$ cat src/rtl/serial_add_pkg.sv
// Shared types and helpers for the bit-serial adder controller.
// State encoding is fixed so external debug views stay stable.
package serial_add_pkg;

  typedef enum logic [1:0] {
    S_IDLE  = 2'd0,
    S_LOAD  = 2'd1,
    S_SHIFT = 2'd2,
    S_DONE  = 2'd3
  } state_t;

  // Bits needed to count 0..value-1; never less than one.
  function automatic int clog2(input int value);
    int r;
    r = 0;
    for (int v = value - 1; v > 0; v = v >> 1) r++;
    if (r < 1) r = 1;
    return r;
  endfunction

endpackage

$ cat src/rtl/serial_add_fa_cell.sv
// One-bit full adder shared by the serial controller; purely combinational.
module fa_cell (
  input  logic a,
  input  logic b,
  input  logic cin,
  output logic s,
  output logic cout
);

  assign s    = a ^ b ^ cin;
  assign cout = (a & b) | (cin & (a ^ b));

endmodule

$ cat src/rtl/serial_add_ctrl.sv
// Bit-serial adder: LSB-first over WIDTH cycles through one fa_cell, done pulse on completion.
// Optional subtract mode (port sub) is enabled by defining SERIAL_ADD_SUB_EN.
module serial_add_ctrl
  import serial_add_pkg::*;
#(
  parameter int WIDTH = 8
) (
  input  logic             clk,
  input  logic             reset,
  input  logic             start,
  input  logic [WIDTH-1:0] a,
  input  logic [WIDTH-1:0] b,
  input  logic             cin,
`ifdef SERIAL_ADD_SUB_EN
  input  logic             sub,
`endif
  output logic             busy,
  output logic             done,
  output logic [WIDTH-1:0] sum,
  output logic             cout,
  output logic             ovf
);

  localparam int CW = clog2(WIDTH);
  localparam logic [CW-1:0] LAST = CW'(WIDTH - 1);

  state_t           state_q, state_d;
  logic [CW-1:0]    cnt_q, cnt_d;
  logic [WIDTH-1:0] a_sr_q, a_sr_d;
  logic [WIDTH-1:0] b_sr_q, b_sr_d;
  logic [WIDTH-1:0] sum_sr_q, sum_sr_d;
  logic             carry_q, carry_d;
  logic [WIDTH-1:0] sum_q, sum_d;
  logic             cout_q, cout_d;
  logic             ovf_q, ovf_d;

  logic [WIDTH-1:0] b_load;
  logic             carry_load;
  logic             fa_s, fa_cout;

  // Subtraction is a + ~b + 1, so only the captured B and initial carry change.
`ifdef SERIAL_ADD_SUB_EN
  always_comb begin
    b_load     = sub ? ~b : b;
    carry_load = sub ? 1'b1 : cin;
  end
`else
  always_comb begin
    b_load     = b;
    carry_load = cin;
  end
`endif

  fa_cell u_fa (
    .a    (a_sr_q[0]),
    .b    (b_sr_q[0]),
    .cin  (carry_q),
    .s    (fa_s),
    .cout (fa_cout)
  );

  always_ff @(posedge clk) begin
    if (reset) begin
      state_q  <= S_IDLE;
      cnt_q    <= '0;
      a_sr_q   <= '0;
      b_sr_q   <= '0;
      sum_sr_q <= '0;
      carry_q  <= 1'b0;
      sum_q    <= '0;
      cout_q   <= 1'b0;
      ovf_q    <= 1'b0;
    end else begin
      state_q  <= state_d;
      cnt_q    <= cnt_d;
      a_sr_q   <= a_sr_d;
      b_sr_q   <= b_sr_d;
      sum_sr_q <= sum_sr_d;
      carry_q  <= carry_d;
      sum_q    <= sum_d;
      cout_q   <= cout_d;
      ovf_q    <= ovf_d;
    end
  end

  always_comb begin
    state_d = state_q;
    case (state_q)
      S_IDLE:  if (start) state_d = S_LOAD;
      S_LOAD:  state_d = S_SHIFT;
      S_SHIFT: if (cnt_q == LAST) state_d = S_DONE;
      S_DONE:  state_d = S_IDLE;
      default: state_d = S_IDLE;
    endcase
  end

  always_comb begin
    cnt_d    = cnt_q;
    a_sr_d   = a_sr_q;
    b_sr_d   = b_sr_q;
    sum_sr_d = sum_sr_q;
    carry_d  = carry_q;
    sum_d    = sum_q;
    cout_d   = cout_q;
    ovf_d    = ovf_q;
    case (state_q)
      S_IDLE: begin
        if (start) begin
          a_sr_d  = a;
          b_sr_d  = b_load;
          carry_d = carry_load;
        end
      end
      S_LOAD: begin
        sum_sr_d = '0;
        cnt_d    = '0;
      end
      S_SHIFT: begin
        a_sr_d   = a_sr_q >> 1;
        b_sr_d   = b_sr_q >> 1;
        sum_sr_d = {fa_s, sum_sr_q[WIDTH-1:1]};
        carry_d  = fa_cout;
        cnt_d    = cnt_q + 1'b1;
        // On the MSB cycle carry_q is the carry into the MSB.
        if (cnt_q == LAST) begin
          cnt_d  = '0;
          sum_d  = {fa_s, sum_sr_q[WIDTH-1:1]};
          cout_d = fa_cout;
          ovf_d  = carry_q ^ fa_cout;
        end
      end
      default: ;
    endcase
  end

  always_comb begin
    busy = (state_q == S_LOAD) || (state_q == S_SHIFT);
    done = (state_q == S_DONE);
    sum  = sum_q;
    cout = cout_q;
    ovf  = ovf_q;
  end

endmodule

$ cat config.mk
export PLATFORM = ihp-sg13g2
export DESIGN_NAME = serial_add_ctrl
export DESIGN_NICKNAME = d
export VERILOG_FILES = /design/src/rtl/serial_add_pkg.sv /design/src/rtl/serial_add_fa_cell.sv /design/src/rtl/serial_add_ctrl.sv
export SDC_FILE = /design/constraint.sdc
export NUM_CORES = 1
export LEC_CHECK = 0
export BUFFER_PORTS_ARGS = -buffer_cell sg13g2_buf_4
export CORE_MARGIN = 20
export CORE_UTILIZATION = 59
export DETAILED_ROUTE_END_ITERATION = 12
export GPL_ROUTABILITY_DRIVEN = 0
export PLACE_DENSITY = 0.87
export SLEW_MARGIN = 25
export SYNTH_ARGS = -nofsm -noshare
export SYNTH_HDL_FRONTEND = slang
export SYNTH_SLANG_ARGS = --single-unit
export TNS_END_PERCENT = 10
$ cat constraint.sdc
create_clock -name clk -period 2.19 [get_ports clk]
set_input_delay 0.3285 -clock clk [delete_from_list [all_inputs] [get_ports clk]]
set_output_delay 0.3285 -clock clk [all_outputs]
set_load 0.01 [all_outputs]
==> results.md, run 1 <==
- Clock tree from TritonCTS: done
- Part of the Yosys area used for sequential elements: a little under 50%
- Via-per-instance ratio: 5.45
- Clock-pin slew on the worst setup and hold paths: 0.04 ns
- Maximum capacitance violations: 0
- Cell family with the largest share of critical-path delay: buffers and inverters
- Worst-path fanout max: 7
- Required time of the critical path: between 1.5 and 2 ns
- Largest net degree at the start of global routing: 9
- Beginning of the worst hold path: reset
- Final hold violation count: 0
- Critical-path cell with the highest stage delay: dfrbpq_1
- Setup fix buffers added after clock tree synthesis: 0
- Count of non-filler cells in the finished layout: 336
- Core ar.: slightly above 6000 µm²
- First-pass iteration count of the detailed router: 4
- Status: completed
- Proportion of netlist area held by the largest area contributor: 49.2%
- Syn Area/Cell: 15.3 µm²
- Number of DRC markers in iteration 0: 98
- Final slew viol count: 0
- Reported leakage power: 110 nW
- Synthesized instance count: 253
- RSZ-0062 raised after global routing: false
- DRC: 0
- Synth Register Bits: 39
- Die Wd: 121 µm
- Num ports: 32
- Vias in the first global route: 1,842
- Final routed wirelength across all metal layers: 6760 µm
- Setup-failing EPs final: 0
- Final antenna-violating net count: 0
- Max-fanout violation count: 0
- Total standard cell area after synthesis: 3880 µm²
- Critical Setup Path Class: register to primary output
- Path type of the worst min-delay path: input pin to register
- Top cells by area in the synthesized netlist: dfrbpq_1 (49%), nor2_1 (12%), a21oi_1 (4.7%)
- Number of vias after detailed routing: 1,830
- Routed wirelength normalized by instance count: between 20 and 25 µm
- Top FF cell, synth: dfrbpq_1
- Data arrival time at the worst-slack endpoint: 1.20 ns
- Maximum VDD drop: 1360 µV
- Clock period minus final worst setup slack: 1.53 ns
- Total instance count after detailed placement: 326
- Worst Path Buf+Inv: 5
- Synth-to-layout area growth: 21.4%
- Sum of net half-perimeters after detailed placement: 5370 µm
- Cell type contributing the most total cell area after synthesis: dfrbpq_1
- Worst-Skew Late Latency: 0.22 ns
- Warnings, synthesis: 1
- Count of different cell masters after synthesis: 31
- Clock sink count: 39
- Full die area: 14,700 µm²
- Die outline height: 121 µm
- Count of buffers from port buffering: 31
- Most used cell along the critical path: buf_1
- Root cell of the clock tree: buf_4
- Antenna violations before repair: 0
- Wire length of the first global-routing pass: 11,200 µm
- Share of post-route cells with drive strength above 1: 18.2%
- Num CTS Buffers: 9
- Fill cells: 283
- Crit share post-route: 69.7%
- Final core utilization: slightly below 80%
- Max-Slew Margin vs Limit: 90.9%
- Highest Clock Rate: 0.655 GHz
- Congestion Overflow GR: 0
- Sequence of cells on the critical path: buf_1 > buf_1 > buf_1 > xnor2_1 > inv_1 > buf_4
- Tapcell count: 0
- Worst Hold Margin: roughly 0.26 ns
- Global-route usage over all layers: 6.83%
- Crit start category: register
- Diode insertion count for antenna repair: 0
- Start point of the critical path: state_q[1]$_SDFFE_PP0P_
- Slowest stage delay, CP: 0.22 ns
- Maximum buffer depth of the clock tree: 2
- Worst-margin pin slew: 0.228 ns
- Setup Skew: 0.00355 ns
- Number of nets in the finished design: 357
- Gates resized, CTS repair: 0
- Power per cell area: 320 nW/µm²
- Cell area after placement: between 4000 and 5000 µm²
- Final setup TNS: 0 ns
- # H-tree levels: 3
- Cell area after layout: roughly 4700 µm²
- Number of rows created at floorplan: 20
- Initial Util: between 60% and 70%
- Element type at the critical path end: primary output
- R2R Path Start: state_q[1]$_SDFFE_PP0P_
- Hold bufs inserted after CTS: 0
-- through the flow --
step                      total power (W)  setup slack (ns)
after floorplan                   0.00116              1.20
after global placement            0.00120             0.892
after detailed placement          0.00121             0.855
after CTS                         0.00151             0.660
after global routing              0.00157             0.555
final                             0.00151             0.663
-- synthesized netlist by cell type (2+ instances only) --
cell,number
o21ai_1,4
and2_1,2
buf_1,13
a21o_1,2
buf_8,3
dfrbpq_1,39
nand2_1,15
nand3_1,2
a221oi_1,2
nor2_2,2
xnor2_1,3
nand4_1,2
nand2_2,8
nand2b_1,2
a22oi_1,10
inv_1,6
nor3_1,2
nor3_2,2
a21oi_2,8
nor2b_1,17
nor4_1,13
nand3b_1,2
buf_2,2
a21oi_1,20
nor2_1,66
-- where the power goes --
| part | switching [W] | total [W] | internal [W] |
|---|---|---|---|
| logic | 0.0000919 | 0.000163 | 0.0000711 |
| clock network | 0.000157 | 0.000309 | 0.000152 |
| registers | 0.0000267 | 0.00104 | 0.00101 |
| total | 0.000276 | 0.00151 | 0.00123 |
-- layout by cell type, fill, tap and decap left out, types with 3 or more instances in the layout --
cell and instances:
inv_1 7, o21ai_1 4, a21oi_2 8, nor2b_1 17, nor4_1 13, xnor2_1 3
nand2_1 15, a22oi_1 10, buf_1 23, a21oi_1 20, nand2_2 8, dfrbpq_1 39
nor2_1 66, tiehi 39, buf_4 40
-- state kept, by name, summed over array words and instances (netlist names) --
| signal | flops |
|---|---|
| a_sr_q | 8 |
| b_sr_q | 8 |
| carry_q | 1 |
| cnt_q | 3 |
| cout | 1 |
| ovf | 1 |
| state_q | 2 |
| sum | 8 |
| sum_sr_q | 7 |
-- path summary, 6_finish.rpt --
kind	slack, ns	endpoint	cells past startpoint
worst max-delay path	0.66	busy	6
worst min-delay path	0.26	sum_sr_q[2]$_SDFFE_PP0P_	2
worst max register to register	0.83	sum_sr_q[1]$_SDFFE_PP0P_	7
worst min register to register	0.30	sum[0]$_SDFFE_PP0P_	2
-- cells by family (layout without fill, tap and decap cells) --
kind of cell | after synthesis | in the layout | share of synthesized area, %
AND/OR/NAND/NOR | 139 | 139 | 30.8
buffers and inverters | 25 | 70 | 5.94
flip-flops | 39 | 39 | 49.2
other | 1 | 39 | 0.187
XOR/XNOR | 3 | 3 | 1.12
AO/OA/AOI/OAI | 46 | 46 | 12.8
-- worst register-to-register path, stage delays in order, from the launching register on --
cell and delay [ns]:
dfrbpq_1 0.22, buf_1 0.14, buf_1 0.18, buf_1 0.18, xnor2_1 0.13, buf_1 0.20, a22oi_1 0.10, nor2_1 0.08
-- metal layers --
layer / up-vias / global-route usage [%] / routed length, µm
Metal4: 2 / 0 / 131
Metal3: 31 / 9.72 / 2770
Metal1: 1000 / - / -
Metal2: 797 / 18.7 / 3830
Metal5: - / 0 / 19
-- final cells by class --
class,instances,area [µm²],share of cell area [%]
inverters,6,32.7,0.693
flip-flops and latches,39,1910,40.5
clock buffers,9,131,2.77
repair buffers,54,617,13.1
multi-input cells,188,1730,36.8
clock inverters,1,5.44,0.115
tie cells,39,283,6.00
Note: power is estimated with default switching activity, not from simulation.
==> inputs of run 2 (changes only) <==
--- a/config.mk
+++ b/config.mk
@@ -5,12 +5,13 @@
 export SDC_FILE = /design/constraint.sdc
 export NUM_CORES = 1
 export LEC_CHECK = 0
+export ABC_AREA = 1
 export BUFFER_PORTS_ARGS = -buffer_cell sg13g2_buf_4
 export CORE_MARGIN = 20
-export CORE_UTILIZATION = 59
+export CORE_UTILIZATION = 56
 export DETAILED_ROUTE_END_ITERATION = 12
 export GPL_ROUTABILITY_DRIVEN = 0
-export PLACE_DENSITY = 0.87
+export PLACE_DENSITY = 0.85
 export SLEW_MARGIN = 25
 export SYNTH_ARGS = -nofsm -noshare
 export SYNTH_HDL_FRONTEND = slang
==> constraint.sdc (replaced) <==
create_clock -name clk -period 1.51 [get_ports clk]
set_input_delay 0.2265 -clock clk [delete_from_list [all_inputs] [get_ports clk]]
set_output_delay 0.2265 -clock clk [all_outputs]
set_load 0.01 [all_outputs]
==> run 2 against run 1 <==
  * Area after synthesis fell by 11%
  * Combinational power is 17% higher
  * Sequential share of layout area up 3.9 points
  * Via count is 15% lower
  * Cell area down 8.7%
  * Core utilization shrank 4.6 points
  * First-iteration DRC count is 54% lower
  * Non-clock buffer count decreased by 7
  * Clock-buffer cell count unchanged
==> results.md, run 2 <==
- Root cell of the clock tree: buf_4
- RSZ-0062 raised after global routing: false
- Maximum capacitance violations: 0 (unchanged)
- Clock sink count: 39 (unchanged)
- Data arrival time at the worst-slack endpoint: 1.05 ns (-0.15 ns)
- Part of the Yosys area used for sequential elements: 55.2% (+6.0 points)
- Clock period minus final worst setup slack: between 1 and 1.5 ns
- Setup-failing EPs final: 0 (unchanged)
- Routed wirelength normalized by instance count: 20.1 µm (-0.15%)
- Beginning of the worst hold path: reset
- Max-fanout violation count: 0 (unchanged)
- Clock tree from TritonCTS: done
- # H-tree levels: 3 (unchanged)
- Critical Setup Path Class: register to primary output
- Reg-to-reg setup timing slack: 0.31 ns (-0.52 ns)
- Logic depth of the worst register-to-register path: 7 (unchanged)
- Path type of the worst min-delay path: input pin to register
- Synth-to-layout area growth: 24.3%
- Maximum VDD drop: 7000 µV (+410%)
- Tot Pwr: 0.00211 W (+40%)
- Final setup TNS: 0 ns (unchanged)
- End of the worst hold path: ovf$_SDFFE_PP0P_
- Top cells by area in the synthesized netlist: dfrbpq_1 (55%), a21oi_1 (9.7%), nand2_1 (8.8%)
- Setup fix buffers added after clock tree synthesis: 0 (unchanged)
- Combinational fraction of design power: 9.1% (-1.7 points)
- Commonest cells after routing, fill and taps aside: nand2_1 (42), buf_4 (40), dfrbpq_1 (39), tiehi (39), a21oi_1 (37)
- Hold bufs inserted after CTS: 0 (unchanged)
- Share of post-route cells with drive strength above 1: 16.9% (-1.3 points)
- Final hold violation count: 0 (unchanged)
- Count of buffers from port buffering: 31 (unchanged)
- Synthesized instance count: 218 (-14%)
- Count of different cell masters after synthesis: 23 (-26%)
- Final antenna-violating net count: 0 (unchanged)
- Cell type contributing the most total cell area after synthesis: dfrbpq_1
- Final routed wirelength across all metal layers: 6060 µm (-10%)
- Crit share post-route: 84.8%
- DRC: 0 (unchanged)
- Number of DRC markers in iteration 0: 45 (-54%)
- Sequential share of power: 69.8% (+1.0 points)
- Num CTS Buffers: 9 (unchanged)
- Congestion Overflow GR: 0 (unchanged)
- Tapcell count: 0 (unchanged)
- First-pass iteration count of the detailed router: 4 (unchanged)
- Final slew viol count: 0 (unchanged)
- Number of vias after detailed routing: 1,564 (-15%)
- Required time of the critical path: 1.28 ns (-0.58 ns)
- Reported leakage power: 120 nW (+9.0%)
- Antenna violations before repair: 0 (unchanged)
- Number of nets in the finished design: 323 (-9.5%)
- Net load switching power: 0.000361 W (+31%)
- Vias in the first global route: 1,629 (-12%)
- Worst r2r dst: a_sr_q[4]$_SDFFE_PP0P_
- Power per cell area: 491 nW/µm² (+53%)
- Worst-Skew Late Latency: 0.22 ns (about the same)
- Clock-pin slew on the worst setup and hold paths: 0.04 ns (about the same)
- Worst-margin pin slew: 0.318 ns (+0.0892 ns)
- Gates resized, CTS repair: 0 (unchanged)
- Proportion of netlist area held by the largest area contributor: 55.2% (+6.0 points)
- Element type at the critical path end: primary output
- Status: completed
- Leading cell type in the layout, fill and taps excluded: nand2_1
- Most frequent cells after synthesis: nand2_1 (42), dfrbpq_1 (39), a21oi_1 (37)
- Most frequently used cell type in the post-synthesis netlist: nand2_1
- Int Power: 0.00175 W (+42%)
- Syn Area/Cell: 15.9 µm² (+3.5%)
- Synth Register Bits: 39 (unchanged)
- Setup Skew: 0.00291 ns (-0.000639 ns)
- Full die area: 14,100 µm² (-4.1%)
- Warnings, synthesis: 1 (unchanged)
- Num ports: 32 (unchanged)
- Core ar.: 5910 µm² (-3.0%)
- Maximum buffer depth of the clock tree: 2 (unchanged)
- Crit start category: register
- Number of rows created at floorplan: 20 (unchanged)
- Via-per-instance ratio: 5.18 (-4.9%)
- Top FF cell, synth: dfrbpq_1
- Diode insertion count for antenna repair: 0 (unchanged)
- Largest net degree at the start of global routing: 9 (unchanged)
- Global-route usage over all layers: 6.43% (-0.39 points)
- Die Wd: 119 µm (-2.1%)
- Part of the power in the clock network: 21.2% (+0.7 points)
- Number of cells on the worst hold path: 2 (unchanged)
- Wire length of the first global-routing pass: 10,000 µm (-10%)
- Sum of net half-perimeters after detailed placement: 4790 µm (-11%)
- Total standard cell area after synthesis: 3460 µm² (-11%)
- Worst-path fanout max: 7 (unchanged)
- Initial Util: 58.5% (-5.2 points)
- Switching fraction of total power: 17.1% (-1.1 points)
- Highest Clock Rate: 0.781 GHz
- Die outline height: 119 µm (-2.1%)
- R2R Path Start: state_q[1]$_SDFFE_PP0P_
- Max-Slew Margin vs Limit: 87.3% (-3.6 points)
## run 2: cell count changes in the layout (fill, tap and decap cells not counted), moves of 3 or more
cell / delta
and2_1: +4
nor2_1: -47
nand3_1: +9
nand2_1: +27
nor2b_1: -6
buf_1: -7
nor2_2: +3
inv_1: +7
a21oi_1: +17
nor4_1: -12
a21oi_2: -8
nand2_2: -5
## run 2: cell families after synthesis
logic type                Yosys count  synth area share [%]
and+or+nand+nor                   102                  24.2
AOI/OAI and AO/OA                  49                  13.3
DFF                                39                  55.2
buffers and inverters              26                  6.66
xor gates and xnor gates            1                 0.419
other                               1                 0.210
## run 2: metrics by stage
step / utilization, % / setup slack [ns] / hold WS, ns / instance area [µm²] / cells
after floorplan: - / 0.694 / 0.265 / 3740 / 256
after global placement: 70.4 / 0.422 / 0.279 / 4170 / 292
after detailed placement: 70.4 / 0.309 / 0.292 / 4170 / 292
after CTS: 72.7 / 0.223 / 0.140 / 4300 / 302
after global routing: 72.7 / 0.157 / 0.137 / 4300 / 302
final: 72.7 / 0.229 / 0.144 / 4300 / 302
## run 2: metal layers
metal   share of wire [%]  track usage [%]  wire length (µm)
Metal2                 57             17.8              3470
Metal3                 42             9.10              2550
Metal4               0.81                0                49
Metal5                  0                0                 0
## run 2: worst max-delay path by stage
| stage | start | end | slack [ns] | cells past startpoint |
|---|---|---|---|---|
| after global placement | state_q[1]$_SDFFE_PP0P_ | a_sr_q[4]$_SDFFE_PP0P_ | 0.42 | 7 |
| after CTS | state_q[1]$_SDFFE_PP0P_ | busy | 0.22 | 6 |
| after detailed placement | state_q[1]$_SDFFE_PP0P_ | a_sr_q[2]$_SDFFE_PP0P_ | 0.31 | 7 |
| after floorplan | start | a_sr_q[0]$_SDFFE_PP0P_ | 0.69 | 6 |
| final | state_q[1]$_SDFFE_PP0P_ | busy | 0.23 | 6 |
| after global routing | state_q[1]$_SDFFE_PP0P_ | busy | 0.16 | 6 |
## run 2: power groups by stage
stage / clock (W) / sequential [W] / combinational, W
after floorplan: 0 / 0.00148 / 0.000137
after global placement: 0 / 0.00149 / 0.000184
after detailed placement: 0 / 0.00149 / 0.000190
after CTS: 0.000459 / 0.00147 / 0.000191
after global routing: 0.000497 / 0.00147 / 0.000214
final: 0.000447 / 0.00147 / 0.000191
## run 2: worst max-delay path, cell delays in order, from the launching register on
cell	delay [ns]
dfrbpq_1	0.26
inv_4	0.07
nor2_2	0.14
buf_1	0.17
nor2_2	0.06
inv_1	0.04
buf_4	0.09
## run 2: cell type report
class | count | area (µm²)
Multi-Input combinational cell | 152 | 1310
Tie cell | 39 | 283
Sequential cell | 39 | 1910
Timing Repair Buffer | 47 | 566
Inverter | 15 | 92.5
Clock inverter | 1 | 5.44
Fill cell | 287 | 1610
Clock buffer | 9 | 131
==> inputs of run 3 (changes only) <==
--- a/config.mk
+++ b/config.mk
@@ -5,10 +5,11 @@
 export SDC_FILE = /design/constraint.sdc
 export NUM_CORES = 1
 export LEC_CHECK = 0
-export ABC_AREA = 1
+export ABC_AREA = 0
 export BUFFER_PORTS_ARGS = -buffer_cell sg13g2_buf_4
+export CORE_ASPECT_RATIO = 1.75
 export CORE_MARGIN = 20
-export CORE_UTILIZATION = 56
+export CORE_UTILIZATION = 57
 export DETAILED_ROUTE_END_ITERATION = 12
 export GPL_ROUTABILITY_DRIVEN = 0
 export PLACE_DENSITY = 0.85
==> constraint.sdc (replaced) <==
create_clock -name clk -period 1.2 [get_ports clk]
set_input_delay 0.18 -clock clk [delete_from_list [all_inputs] [get_ports clk]]
set_output_delay 0.18 -clock clk [all_outputs]
set_load 0.01 [all_outputs]
==> run 3 against run 2 <==
  * Critical path type is now register to register
  * Critical endpoint is now sum_sr_q[5]$_SDFFE_PP0P_
  * Sequential power up 29%
  * Core utilization increased by 0.055 points
  * Sequential share of layout area decreased by 4.4 points
  * Largest cell class unchanged
  * Power increased by 31%
  * Non-clock buffer count rose by 11
==> results.md, run 3 (synthesis results as in run 1) <==
- Max-fanout violation count: 0 (unchanged)
- Global-route usage over all layers: 6.82% (+0.38 points)
- Net load switching power: 0.000503 W (+39%)
- Critical Setup Path Class: register to register
- Clock tree from TritonCTS: done
- Number of rows created at floorplan: 28 (+40%)
- Max-Slew Margin vs Limit: 90.9% (+3.5 points)
- Setup-failing EPs final: 0 (unchanged)
- Beginning of the worst hold path: start
- Leading cell type in the layout, fill and taps excluded: nor2_1
- Sum of net half-perimeters after detailed placement: 5460 µm (+14%)
- Clock period minus final worst setup slack: 1.09 ns
- Final antenna-violating net count: 0 (unchanged)
- Routed wirelength normalized by instance count: 20.2 µm (+0.60%)
- R2R Path Start: state_q[1]$_SDFFE_PP0P_
- Clock sink count: 39 (unchanged)
- Num CTS Buffers: 9 (unchanged)
- # H-tree levels: 3 (unchanged)
- Core ar.: 6550 µm² (+11%)
- Worst-Skew Late Latency: 0.23 ns (about the same)
- Via-per-instance ratio: 5.47 (+5.7%)
- Critical path capture point: sum_sr_q[5]$_SDFFE_PP0P_
- Tapcell count: 0 (unchanged)
- Highest Clock Rate: 0.917 GHz
- Count of buffers from port buffering: 31 (unchanged)
- Final core utilization: 72.8% (about the same)
- Crit start category: register
- Fill cells: 332 (+16%)
- Sequential share of power: 68.6% (-1.2 points)
- Number of vias after detailed routing: 1,861 (+19%)
- Metal2 routed wirelength after detailed routing: 4190 µm (+21%)
- Share of post-route cells with drive strength above 1: 19.1% (+2.2 points)
- Initial Util: 59.2% (+0.72 points)
- Num ports: 32 (unchanged)
- Die outline height: 149 µm (+26%)
- Die Wd: 102 µm (-14%)
- Reg-to-reg setup timing slack: 0.11 ns (-0.20 ns)
- DRC: 0 (unchanged)
- Crit share post-route: 90.9%
- Part of the power in the clock network: 20.5% (-0.7 points)
- Path type of the worst min-delay path: input pin to register
- Setup Skew: 0.00687 ns (+0.00397 ns)
- Hold bufs inserted after CTS: 0 (unchanged)
- Reported leakage power: 132 nW (+10%)
- Worst-path fanout max: 8 (+1)
- Clock-pin slew on the worst setup and hold paths: 0.04 ns (about the same)
- Total instance count after detailed placement: 329 (+13%)
- Required time of the critical path: 1.30 ns (+0.02 ns)
- RSZ-0062 raised after global routing: false
- Root cell of the clock tree: buf_4
- Int Power: 0.00226 W (+29%)
- Maximum buffer depth of the clock tree: 2 (unchanged)
- Switching fraction of total power: 18.2% (+1.1 points)
- Data arrival time at the worst-slack endpoint: 1.19 ns (+0.14 ns)
- Wire length of the first global-routing pass: 11,300 µm (+13%)
- Logic depth of the worst register-to-register path: 6 (-1)
- Number of DRC markers in iteration 0: 125 (+180%)
- Final hold violation count: 0 (unchanged)
- Worst-margin pin slew: 0.229 ns (-0.0889 ns)
- Final setup TNS: 0 ns (unchanged)
- Status: completed
- Metal4 routed wirelength: 279 µm (+470%)
- Largest net degree at the start of global routing: 9 (unchanged)
- Element type at the critical path end: register
- Power per cell area: 579 nW/µm² (+18%)
- Synth-to-layout area growth: 22.9%
- Maximum VDD drop: 4890 µV (-30%)
- Count of non-filler cells in the finished layout: 340 (+13%)
- Final routed wirelength across all metal layers: 6870 µm (+13%)
- Vias in the first global route: 1,805 (+11%)
- Number of nets in the finished design: 361 (+12%)
- Worst r2r dst: sum_sr_q[5]$_SDFFE_PP0P_
- Antenna violations before repair: 0 (unchanged)
- Full die area: 15,300 µm² (+8.6%)
- Tot Pwr: 0.00276 W (+31%)
- Final slew viol count: 0 (unchanged)
- Commonest cells after routing, fill and taps aside: nor2_1 (66), buf_4 (41), dfrbpq_1 (39), tiehi (39), buf_1 (23)
- Diode insertion count for antenna repair: 0 (unchanged)
- Congestion Overflow GR: 0 (unchanged)
- First-pass iteration count of the detailed router: 4 (unchanged)
- Combinational fraction of design power: 10.9% (+1.8 points)
- Metal3 WL: 2400 µm (-5.7%)
- Start point of the critical path: state_q[1]$_SDFFE_PP0P_
- Worst Hold Margin: 0.227 ns (+0.0828 ns)
- Maximum capacitance violations: 0 (unchanged)
## run 3: changes by cell type in the layout (fill, tap and decap cells not counted), sizes merged, moves of 4 or more
| cell | previous run | this run |
|---|---|---|
| nor2 | 24 | 68 |
| a21oi | 37 | 28 |
| nor2b | 11 | 18 |
| and2 | 6 | 2 |
| nand2 | 45 | 23 |
| inv | 16 | 7 |
| buf | 56 | 67 |
| nand3 | 11 | 2 |
| nor4 | 1 | 13 |
## run 3: how the worst min path moves through the flow
stage / depth (start not counted) / endpoint / slack [ns]
6_report: 4 / a_sr_q[6]$_SDFFE_PP0P_ / 0.23
2_1_floorplan: 2 / sum[0]$_SDFFE_PP0P_ / 0.28
3_3_place_gp: 2 / sum[4]$_SDFFE_PP0P_ / 0.30
3_5_place_dp: 2 / sum[0]$_SDFFE_PP0P_ / 0.30
5_1_grt: 4 / a_sr_q[6]$_SDFFE_PP0P_ / 0.23
4_1_cts: 4 / a_sr_q[6]$_SDFFE_PP0P_ / 0.22
## run 3: critical path, cell delays in order (launching register included)
cell and delay, ns:
dfrbpq_1 0.20, buf_1 0.16, xnor2_1 0.17, buf_1 0.17
buf_1 0.14, a22oi_1 0.08, nor2_1 0.06
## run 3: power by group through the flow
| stage | clock, W | combinational, W | sequential (W) |
|---|---|---|---|
| 6_report | 0.000567 | 0.000300 | 0.00189 |
| 5_1_grt | 0.000636 | 0.000338 | 0.00190 |
| 4_1_cts | 0.000591 | 0.000297 | 0.00189 |
| 3_5_place_dp | 0 | 0.000292 | 0.00191 |
| 3_3_place_gp | 0 | 0.000285 | 0.00191 |
| 2_1_floorplan | 0 | 0.000215 | 0.00190 |
## run 3: repair_timing
action | 4_1_cts | 5_1_grt
hold endpoints to repair | 0 | 0
resized for setup | 0 | 2
setup buffers | 1 | 0
pin swaps | 1 | 0
endpoints found under the setup margin | 1 | 4
## run 3: final cells by class
class | instances | area, µm² | area share [%]
Clock buffer | 9 | 131 | 2.74
Inverter | 6 | 32.7 | 0.685
Timing Repair Buffer | 58 | 673 | 14.1
Multi-Input combinational cell | 188 | 1730 | 36.4
Clock inverter | 1 | 5.44 | 0.114
Tie cell | 39 | 283 | 5.93
Sequential cell | 39 | 1910 | 40.1
## run 3: per-layer routing
metal | GRT usage (%) | part of all wire (%) | vias to the layer above
Metal1 | - | - | 1021
Metal2 | 21.2 | 61 | 795
Metal5 | 0 | 0 | -
Metal4 | 0.131 | 4.1 | 0
Metal3 | 7.99 | 35 | 45
## run 3: stage by stage
step | area, µm² | setup slack [ns]
floorplan | 4160 | 0.237
global placement | 4620 | 0.167
detailed placement | 4620 | 0.148
CTS | 4770 | 0.0705
global route | 4770 | 0.0140
finish | 4770 | 0.109
